[src/rtl/lsu_mem_arbiter_if.sv]
// Bundle for the fetch port, the data port and the byte-wide memory port of lsu_mem_arbiter.
// The slave modport is the arbiter's view; master is the requester/memory side.
interface lsu_mem_arbiter_if;
    logic        i_req;
    logic [31:0] i_addr;
    logic        i_ack;
    logic [31:0] i_rdata;

    logic        d_req;
    logic        d_we;
    logic [1:0]  d_size;
    logic        d_unsigned;
    logic [31:0] d_addr;
    logic [31:0] d_wdata;
    logic        d_ack;
    logic [31:0] d_rdata;

    logic [31:0] m_addr;
    logic        m_we;
    logic [7:0]  m_wdata;
    logic [7:0]  m_rdata;

    logic        busy;

    modport slave (
        input  i_req, i_addr, d_req, d_we, d_size, d_unsigned, d_addr, d_wdata, m_rdata,
        output i_ack, i_rdata, d_ack, d_rdata, m_addr, m_we, m_wdata, busy
    );

    modport master (
        output i_req, i_addr, d_req, d_we, d_size, d_unsigned, d_addr, d_wdata, m_rdata,
        input  i_ack, i_rdata, d_ack, d_rdata, m_addr, m_we, m_wdata, busy
    );
endinterface

[src/rtl/lsu_mem_arbiter.sv]
// Round-robin arbiter between instruction fetch and LSU data accesses, serialising each
// access into byte cycles on a shared byte-wide memory and assembling little-endian results.
module lsu_mem_arbiter (
    input  logic                clock,
    input  logic                reset,
    lsu_mem_arbiter_if.slave    bus
);
    typedef enum logic [1:0] {IDLE, XFER, DONE} state_e;

    state_e      state_q, state_d;
    logic        port_q, port_d;            // 1 = data port owns the transfer
    logic        last_data_q, last_data_d;  // 1 = data port was served last
    logic [31:0] base_q, base_d;
    logic [1:0]  last_q, last_d;            // index of the final byte (N-1)
    logic        we_q, we_d;
    logic        uns_q, uns_d;
    logic [31:0] wdata_q, wdata_d;
    logic [1:0]  cnt_q, cnt_d;
    logic [31:0] asm_q, asm_d;
    logic [31:0] i_rdata_q, i_rdata_d;
    logic [31:0] d_rdata_q, d_rdata_d;

    logic        grant_data;
    logic [31:0] asm_next;
    logic [31:0] m_addr;
    logic        m_we;
    logic [7:0]  m_wdata;

    function automatic logic [1:0] last_idx(input logic [1:0] size);
        case (size)
            2'b00:   return 2'd0;
            2'b01:   return 2'd1;
            default: return 2'd3;
        endcase
    endfunction

    function automatic logic [31:0] extend(input logic [31:0] v, input logic [1:0] last,
                                           input logic uns);
        case (last)
            2'd0:    return uns ? {24'h0, v[7:0]}  : {{24{v[7]}}, v[7:0]};
            2'd1:    return uns ? {16'h0, v[15:0]} : {{16{v[15]}}, v[15:0]};
            default: return v;
        endcase
    endfunction

    // Ties go to whichever port was not served last.
    assign grant_data = bus.d_req && (!bus.i_req || !last_data_q);

    always_comb begin
        // NOTE: every signal gets a default before the case so no path leaves one unassigned (no latches).
        state_d     = state_q;
        port_d      = port_q;
        last_data_d = last_data_q;
        base_d      = base_q;
        last_d      = last_q;
        we_d        = we_q;
        uns_d       = uns_q;
        wdata_d     = wdata_q;
        cnt_d       = cnt_q;
        asm_d       = asm_q;
        i_rdata_d   = i_rdata_q;
        d_rdata_d   = d_rdata_q;
        m_addr      = 32'h0;
        m_we        = 1'b0;
        m_wdata     = 8'h0;
        asm_next    = asm_q;
        asm_next[{cnt_q, 3'b000} +: 8] = bus.m_rdata;

        case (state_q)
            IDLE: begin
                if (bus.i_req || bus.d_req) begin
                    port_d  = grant_data;
                    base_d  = grant_data ? bus.d_addr : bus.i_addr;
                    last_d  = grant_data ? last_idx(bus.d_size) : 2'd3;
                    we_d    = grant_data && bus.d_we;
                    uns_d   = grant_data && bus.d_unsigned;
                    wdata_d = grant_data ? bus.d_wdata : 32'h0;
                    cnt_d   = 2'd0;
                    asm_d   = 32'h0;
                    state_d = XFER;
                end
            end
            XFER: begin
                m_addr  = base_q + {30'h0, cnt_q};
                m_we    = we_q;
                m_wdata = wdata_q[{cnt_q, 3'b000} +: 8];
                cnt_d   = cnt_q + 2'd1;
                if (!we_q) asm_d = asm_next;
                if (cnt_q == last_q) begin
                    state_d     = DONE;
                    last_data_d = port_q;
                    if (!we_q) begin
                        if (port_q) d_rdata_d = extend(asm_next, last_q, uns_q);
                        else        i_rdata_d = asm_next;
                    end
                end
            end
            DONE:    state_d = IDLE;
            default: state_d = IDLE;
        endcase
    end

    always_ff @(posedge clock or posedge reset) begin
        if (reset) begin
            state_q     <= IDLE;
            port_q      <= 1'b0;
            last_data_q <= 1'b0;
            base_q      <= 32'h0;
            last_q      <= 2'd0;
            we_q        <= 1'b0;
            uns_q       <= 1'b0;
            wdata_q     <= 32'h0;
            cnt_q       <= 2'd0;
            asm_q       <= 32'h0;
            i_rdata_q   <= 32'h0;
            d_rdata_q   <= 32'h0;
        end else begin
            // NOTE: non-blocking so every flop samples the pre-edge values computed above.
            state_q     <= state_d;
            port_q      <= port_d;
            last_data_q <= last_data_d;
            base_q      <= base_d;
            last_q      <= last_d;
            we_q        <= we_d;
            uns_q       <= uns_d;
            wdata_q     <= wdata_d;
            cnt_q       <= cnt_d;
            asm_q       <= asm_d;
            i_rdata_q   <= i_rdata_d;
            d_rdata_q   <= d_rdata_d;
        end
    end

    assign bus.i_ack   = (state_q == DONE) && !port_q;
    assign bus.d_ack   = (state_q == DONE) && port_q;
    assign bus.i_rdata = i_rdata_q;
    assign bus.d_rdata = d_rdata_q;
    assign bus.m_addr  = m_addr;
    assign bus.m_we    = m_we;
    assign bus.m_wdata = m_wdata;
    assign bus.busy    = (state_q != IDLE);
endmodule

[src/flat_wrapper.sv]
// flat-port wrapper written by rule: the top's interface ports become plain ports
module lsu_mem_arbiter_flat 
  (clock, reset, bus_i_req, bus_i_addr, bus_d_req, bus_d_we, bus_d_size, bus_d_unsigned, bus_d_addr, bus_d_wdata, bus_m_rdata, bus_i_ack, bus_i_rdata, bus_d_ack, bus_d_rdata, bus_m_addr, bus_m_we, bus_m_wdata, bus_busy);
  lsu_mem_arbiter_if bus_i ();
  input  logic clock;
  input  logic reset;
  input wire logic [$bits(bus_i.i_req)-1:0] bus_i_req;
  input wire logic [$bits(bus_i.i_addr)-1:0] bus_i_addr;
  input wire logic [$bits(bus_i.d_req)-1:0] bus_d_req;
  input wire logic [$bits(bus_i.d_we)-1:0] bus_d_we;
  input wire logic [$bits(bus_i.d_size)-1:0] bus_d_size;
  input wire logic [$bits(bus_i.d_unsigned)-1:0] bus_d_unsigned;
  input wire logic [$bits(bus_i.d_addr)-1:0] bus_d_addr;
  input wire logic [$bits(bus_i.d_wdata)-1:0] bus_d_wdata;
  input wire logic [$bits(bus_i.m_rdata)-1:0] bus_m_rdata;
  output wire logic [$bits(bus_i.i_ack)-1:0] bus_i_ack;
  output wire logic [$bits(bus_i.i_rdata)-1:0] bus_i_rdata;
  output wire logic [$bits(bus_i.d_ack)-1:0] bus_d_ack;
  output wire logic [$bits(bus_i.d_rdata)-1:0] bus_d_rdata;
  output wire logic [$bits(bus_i.m_addr)-1:0] bus_m_addr;
  output wire logic [$bits(bus_i.m_we)-1:0] bus_m_we;
  output wire logic [$bits(bus_i.m_wdata)-1:0] bus_m_wdata;
  output wire logic [$bits(bus_i.busy)-1:0] bus_busy;
  assign bus_i.i_req = bus_i_req;
  assign bus_i.i_addr = bus_i_addr;
  assign bus_i.d_req = bus_d_req;
  assign bus_i.d_we = bus_d_we;
  assign bus_i.d_size = bus_d_size;
  assign bus_i.d_unsigned = bus_d_unsigned;
  assign bus_i.d_addr = bus_d_addr;
  assign bus_i.d_wdata = bus_d_wdata;
  assign bus_i.m_rdata = bus_m_rdata;
  assign bus_i_ack = bus_i.i_ack;
  assign bus_i_rdata = bus_i.i_rdata;
  assign bus_d_ack = bus_i.d_ack;
  assign bus_d_rdata = bus_i.d_rdata;
  assign bus_m_addr = bus_i.m_addr;
  assign bus_m_we = bus_i.m_we;
  assign bus_m_wdata = bus_i.m_wdata;
  assign bus_busy = bus_i.busy;
  lsu_mem_arbiter u_core (.clock(clock), .reset(reset), .bus(bus_i));
endmodule
[config.mk]
export PLATFORM = ihp-sg13g2
export DESIGN_NAME = lsu_mem_arbiter_flat
export DESIGN_NICKNAME = d
export VERILOG_FILES = /design/src/rtl/lsu_mem_arbiter_if.sv /design/src/rtl/lsu_mem_arbiter.sv /design/src/flat_wrapper.sv
export SDC_FILE = /design/constraint.sdc
export NUM_CORES = 1
export LEC_CHECK = 0
export ABC_AREA = 1
export BUFFER_PORTS_ARGS = -buffer_cell sg13g2_buf_1
export CAP_MARGIN = 25
export CORE_MARGIN = 20
export CORE_UTILIZATION = 40
export DETAILED_ROUTE_END_ITERATION = 10
export PLACE_DENSITY = 0.64
export REMOVE_ABC_BUFFERS = 1
export SYNTH_ARGS = -nofsm -noshare
export SYNTH_HDL_FRONTEND = slang
export SYNTH_SLANG_ARGS = --single-unit
[constraint.sdc]
create_clock -name clock -period 3.2 [get_ports clock]
set_input_delay 0.32 -clock clock [delete_from_list [all_inputs] [get_ports clock]]
set_output_delay 0.32 -clock clock [all_outputs]
set_load 0.01 [all_outputs]
==> metrics.md, run 1 <==
| Metric | Value |
|---|---|
| Final HPWL DP | 28.61 mm |
| Synth Cell Area | 0.01492 mm^2 |
| Starting density of the core | 40.92% |
| Std cell rows | 50 |
| Final Wtd Congestion | 0.5885 |
| Register area | 0.008328 mm^2 |
| Pins over their fanout limit | 1 |
| CTS Buffer Depth | 3 |
| FF+latch count, synth | 170 |
| Multi-input gate area | 0.005274 mm^2 |
| Die area | 0.05436 mm^2 |
| Slowest CP cell | dfrbpq_1 |
| Routed WL | 35.63 mm |
| Hold path start | bus_d_addr[9] |
| Largest net degree at the start of global routing | 17 |
| Final Util | 50.60% |
| Die X | 233.2 um |
| Worst setup margin | 0.2525 ns |
| Final setup vio count | 0 |
| Clock buffer count from CTS | 49 |
| Post-synthesis sequential area ratio | 55.82% |
| Fin crit period | 2.948 ns |
| Slew headroom | 78.87% |
| Status | complete, but fails checks |
| Post-CTS Resized | 0 |
| Via count | 7478 |
| Failing checks | fanout limit |
| Share of post-route cells with drive strength above 1 | 4.895% |
| PwrDens | 508.6 mW/mm^2 |
| Setup CP Type | reg2out |
| Post-route ant nets | 0 |
| Initial antenna violation count | 0 |
| Setup bufs post-CTS | 0 |
| WL/cell | 27.69 um |
| Max H-tree Level | 5 |
| Dpl ws | 0.4824 ns |
| Tap cells | 0 |
| # port buffers | 219 |
| GRT Metal4 Usage | 0% |
| Metal3 Use GR | 15.31% |
| WP data required | 2.88 ns |
| # IOs | 220 |
| Hold Vio Cnt, Final | 0 |
| Slew Limit Fails | 0 |
| Crit-path cells | nand2_2 > o21ai_1 > nand4_1 > nor3_2 > nand4_1 > nor3_2 > nand4_1 > buf_4 > nor3_2 > nand2_2 > nor2_2 > o21ai_1 > nor2b_1 > buf_1 |
| Crit Path Max Fanout | 7 |
| Synth cell types | 25 |
| Clock Sinks | 170 |
| # hold bufs at CTS | 0 |
| Max incr delay on CP | 0.26 ns |
| Die Y | 233.2 um |
| Inserted Diodes | 0 |
| DRC Markers | 0 |
| Number of global-route vias before repair | 7797 |
| Syn Area/Cell | 15.66 um^2 |
| Synthesized instance count | 953 |
| F_max | 339.3 MHz |
| Busiest layer in global routing | Metal2 |
| Final setup skew | 0.007300 ns |
| Critical Path Start | u_core.cnt_q[0]$_DFFE_PP0P_ |
| Startpoint types | register |
| Worst setup EP type | output port |
| Post-placement cell area | 0.01687 mm^2 |
| DRT iter0 DRCs | 320 |
| Lkg Pwr | 1216 nW |
| Global Route Metal2 Usage | 19.58% |
| GRT Overall Usage | 8.620% |
| VDD IR max | 23.07 mV |
| CTS tree | done |
| Crit path arrival time | 2.63 ns |
| Fin crit share | 92.11% |
| Area Growth Syn to Fin | 23.66% |
| Reg clk slew, reported paths | 0.03 ns |
| Tightest Hold Check Type | in2reg |
| Routed vias/inst | 5.810 |
| CTS Root Cell | buf_8 |
| Drt first pass iters | 5 |
| Worst slew pin tran | 0.5299 ns |
| Clock latency on the worst-skew pair | 0.37 ns |
| Design area | 0.01845 mm^2 |
| Ys Warns | 1 |
| Nets@finish | 1391 |
| RR Startpoint | u_core.cnt_q[1]$_DFFE_PP0P_ |
| Max Cap Viol | 0 |
| CORE AREA | 0.03647 mm^2 |
| Gr ovfl total | 0 |
| First-pass GRT wire length | 53.76 mm |
| Fill count | 2168 |
[sequential cells by signal (all words and copies together) (netlist names), 2 cells and up]
name	cells
u_core.state_q	2
u_core.bus.d_rdata	32
u_core.cnt_q	2
u_core.last_q	2
u_core.wdata_q	32
u_core.base_q	32
u_core.asm_q	32
u_core.bus.i_rdata	32
[cell type report]
type / count / share of cell area, %
inverter: 161 / 4.749
multi-input combinational: 565 / 28.58
clock inverter: 10 / 0.2950
timing repair buffer: 332 / 13.10
sequential: 170 / 45.13
clock buffer: 49 / 8.151
[synthesized netlist by cell type, drive strengths merged]
library cell    n  area share [%]
dfrbpq        170              56
inv           161             5.9
nand2         150             7.4
o21ai         112             6.8
a22oi          72             5.2
nor2           60             3.0
buf            57             3.0
a21oi          49             3.0
nor3           34             2.3
nand3          33             2.0
mux2           31             3.8
a21o            7            0.60
nor2b           5            0.30
nand4           4            0.29
nand2b          2            0.12
nand3b          2            0.17
xnor2           2            0.19
a221oi          1           0.097
and2            1           0.061
[power breakdown]
| group | switching, W | total, W | internal [W] |
|---|---|---|---|
| Sequential | 0.000313 | 0.00451 | 0.00420 |
| Clock | 0.000704 | 0.00220 | 0.00149 |
| Combinational | 0.00171 | 0.00268 | 0.000969 |
[worst max-delay path, delay by kind of cell (launching register included)]
family          cells  cell delay, ns
compound gates      2            0.23
flops               1            0.26
simple gates       10            1.55
buf+inv             2            0.23
[layer usage]
| layer | wire length, um | up-vias |
|---|---|---|
| Metal1 | - | 3932 |
| Metal2 | 17160 | 3409 |
| Metal5 | 0 | - |
| Metal3 | 17740 | 137 |
| Metal4 | 732 | 0 |
[cell families after synthesis]
family / Yosys count / synth area share (%)
multiplexers: 31 / 3.770
XOR/XNOR: 2 / 0.1946
buffers and inverters: 218 / 8.853
AO/OA/AOI/OAI: 241 / 15.72
AND/OR/NAND/NOR: 291 / 15.65
flip-flops: 170 / 55.82
[per-stage QoR]
step | setup TNS, ns | instances | power, W | hold slack (ns)
2_1_floorplan | -58.52 | 896 | 0.006143 | 0.2682
3_3_place_gp | 0 | 1226 | 0.007176 | 0.2790
3_5_place_dp | 0 | 1226 | 0.007220 | 0.2823
4_1_cts | 0 | 1285 | 0.009438 | 0.09186
5_1_grt | -0.08345 | 1287 | 0.009913 | 0.08507
6_report | 0 | 1287 | 0.009385 | 0.1143
[placed cells by master, fill, tap and decap left out, drive strengths merged, types with 4 or more instances in the layout]
| cell type | netlist | layout |
|---|---|---|
| a21oi | 49 | 49 |
| mux2 | 31 | 31 |
| nor3 | 34 | 34 |
| o21ai | 112 | 112 |
| nand3 | 33 | 33 |
| nand2 | 150 | 150 |
| a21o | 7 | 7 |
| buf | 57 | 381 |
| inv | 161 | 171 |
| nand4 | 4 | 4 |
| a22oi | 72 | 72 |
| dfrbpq | 170 | 170 |
| nor2b | 5 | 5 |
| nor2 | 60 | 60 |
[final timing paths]
| check | slack, ns | cells past startpoint | endpoint |
|---|---|---|---|
| min in group asynchronous | 0.42 | 3 | u_core.wdata_q[30]$_DFFE_PP0P_ |
| hold / removal | 0.11 | 3 | u_core.base_q[9]$_DFFE_PP0P_ |
| hold reg to reg | 0.29 | 2 | u_core.wdata_q[20]$_DFFE_PP0P_ |
| max in group asynchronous | 2.10 | 5 | u_core.base_q[5]$_DFFE_PP0P_ |
| setup / recovery | 0.25 | 14 | bus_m_addr[25] |
| setup reg to reg | 1.15 | 11 | u_core.bus.d_rdata[20]$_DFFE_PP0P_ |
(Power assumes the default switching activity.)
==> inputs of run 2 (changes only) <==
--- a/config.mk
+++ b/config.mk
@@ -11,7 +11,7 @@
 export CORE_MARGIN = 20
 export CORE_UTILIZATION = 40
 export DETAILED_ROUTE_END_ITERATION = 10
-export PLACE_DENSITY = 0.64
+export PLACE_DENSITY = 0.7
 export REMOVE_ABC_BUFFERS = 1
 export SYNTH_ARGS = -nofsm -noshare
 export SYNTH_HDL_FRONTEND = slang
==> run 2 against run 1 <==
The run still ends with fanout limit unresolved. Critical endpoint unchanged. Combinational power is 2% lower. Fmax is 0.50% lower. Clock skew is 0.0030 ns higher. Sequential cell count stayed put. Largest power group unchanged.
==> metrics.md, run 2 (synthesis results as in run 1) <==
| Metric | Value |
|---|---|
| Status | complete, but fails checks |
| Failing checks | fanout limit |
| Multi-input gate area | 0.005274 mm^2 |
| Crit Path Max Fanout | 7 |
| Tap cells | 0 |
| Max Cap Viol | 0 |
| CTS Root Cell | buf_8 |
| Startpoint types | register |
| Via count | 7556 |
| Fill count | 2124 |
| Setup CP Type | reg2out |
| Clock buffer count from CTS | 49 |
| Clock latency on the worst-skew pair | 0.37 ns |
| Final cell count without fillers | 1281 |
| Crit-path cells | nand2_2 > o21ai_1 > nand4_1 > nor3_2 > nand4_1 > buf_2 > nor3_2 > nand4_1 > buf_4 > nor3_2 > nand2_2 > nor2_2 > o21ai_1 > nor2b_1 > buf_1 |
| Pins over their fanout limit | 1 |
| Initial antenna violation count | 0 |
| Fin crit share | 92.57% |
| Max H-tree Level | 5 |
| Final setup skew | 0.01027 ns |
| Critical Path Start | u_core.cnt_q[0]$_DFFE_PP0P_ |
| Post-route ant nets | 0 |
| GRT Overall Usage | 8.449% |
| DRC Markers | 0 |
| Reg clk slew, reported paths | 0.03 ns |
| Most common cell after layout, fill and taps aside | buf_1 |
| Clk pwr share | 23.4% |
| Worst slew pin tran | 0.3504 ns |
| Share of post-route cells with drive strength above 1 | 4.996% |
| Drt first pass iters | 4 |
| Most frequent cells in the layout | buf_1 (324), inv_1 (171), dfrbpq_1 (170) |
| WL/cell | 27.15 um |
| WP data required | 2.88 ns |
| Crit path arrival time | 2.64 ns |
| Nets@finish | 1385 |
| Design area | 0.01841 mm^2 |
| Fin crit period | 2.962 ns |
| Final setup vio count | 0 |
| Switching Power | 0.002700 W |
| Total negative setup slack | 0 ns |
| Die area | 0.05436 mm^2 |
| PwrDens | 507.7 mW/mm^2 |
| Post-placement cell area | 0.01682 mm^2 |
| Final Wtd Congestion | 0.5888 |
| Area Growth Syn to Fin | 23.38% |
| Std cell rows | 50 |
| Post-CTS Resized | 0 |
| Metal2 Wirelength | 16.43 mm |
| # port buffers | 219 |
| Switching fraction of total power | 28.88% |
| Max incr delay on CP | 0.25 ns |
| Starting density of the core | 40.92% |
| CTS Buffer Depth | 3 |
| Seq pwr share | 48.4% |
| Tot Pwr | 0.009349 W |
| Fin Hold WS | 0.1212 ns |
| Slew headroom | 86.02% |
| Routed WL | 34.78 mm |
| F_max | 337.6 MHz |
| Combinational power share | 28.2% |
| Lkg Pwr | 1227 nW |
| Largest net degree at the start of global routing | 17 |
| Int Pwr | 0.006647 W |
| # IOs | 220 |
| Placed instance count | 1219 |
| Routed vias/inst | 5.899 |
| Final HPWL DP | 27.99 mm |
| CORE AREA | 0.03647 mm^2 |
| Inserted Diodes | 0 |
| Worst setup EP type | output port |
| DRT iter0 DRCs | 351 |
| VDD IR max | 9.594 mV |
| Number of global-route vias before repair | 7867 |
| Tightest Hold Check Type | in2reg |
| Hold Vio Cnt, Final | 0 |
| Slowest CP cell | dfrbpq_1 |
| Clock Sinks | 170 |
| Metal4 wire len | 1.259 mm |
| Gr ovfl total | 0 |
| Hold path start | bus_d_wdata[28] |
| DR WL Metal3 | 17.08 mm |
| Die Y | 233.2 um |
| Register area | 0.008328 mm^2 |
| Top sig layer | Metal5 |
| RR Startpoint | u_core.last_q[1]$_DFFE_PP0P_ |
| CTS tree | done |
| First-pass GRT wire length | 52.98 mm |
| Die X | 233.2 um |
| Slew Limit Fails | 0 |
[run 2: final cells by class]
cell class,count,area share (%)
flip-flops and latches,170,45.23
multi-input cells,565,28.65
repair buffers,326,12.90
clock buffers,49,8.169
inverters,161,4.760
clock inverters,10,0.2956
[run 2: timing repair]
| item | 4_1_cts | 5_1_grt |
|---|---|---|
| hold buffers | 0 | 0 |
| setup buffers | 0 | 3 |
| endpoints found under the setup margin | 0 | 12 |
[run 2: path summary, 6_finish.rpt]
kind                            depth (start not counted)  slack [ns]                                 end
worst max-delay path                                   15        0.24                      bus_m_addr[25]
worst min-delay path                                    3        0.12      u_core.wdata_q[28]$_DFFE_PP0P_
worst max register to register                         12        1.17  u_core.bus.d_rdata[17]$_DFFE_PP0P_
worst min register to register                          2        0.29  u_core.bus.i_rdata[29]$_DFFE_PP0P_
max in group asynchronous                               6        2.06  u_core.bus.d_rdata[30]$_DFFE_PP0P_
min in group asynchronous                               3        0.44         u_core.asm_q[2]$_DFFE_PP0P_
[run 2: per-stage QoR]
step | utilization [%] | setup WS, ns
final | 50.49 | 0.2378
after global routing | 50.49 | -0.01867
after CTS | 50.40 | 0.06996
after detailed placement | 46.13 | 0.4870
after global placement | 46.13 | 0.6200
after floorplan | - | -0.5619
[run 2: routing by layer]
metal | up-vias | global-route usage, %
Metal4 | 2 | 0.3292
Metal1 | 3917 | -
Metal3 | 175 | 14.66
Metal5 | - | 0
Metal2 | 3462 | 19.30
[run 2: power groups by stage]
stage,combinational [W],sequential [W],clock [W]
floorplan,0.00158,0.00456,0
finish,0.00263,0.00453,0.00219
detailed placement,0.00264,0.00455,0
global placement,0.00259,0.00453,0
global route,0.00297,0.00460,0.00231
CTS,0.00265,0.00453,0.00221
[run 2: critical path: cells and delay by family, from the launching register on]
family	cells	cell delay [ns]
compound gates	2	0.24
buf+inv	3	0.37
flops	1	0.25
simple gates	10	1.41
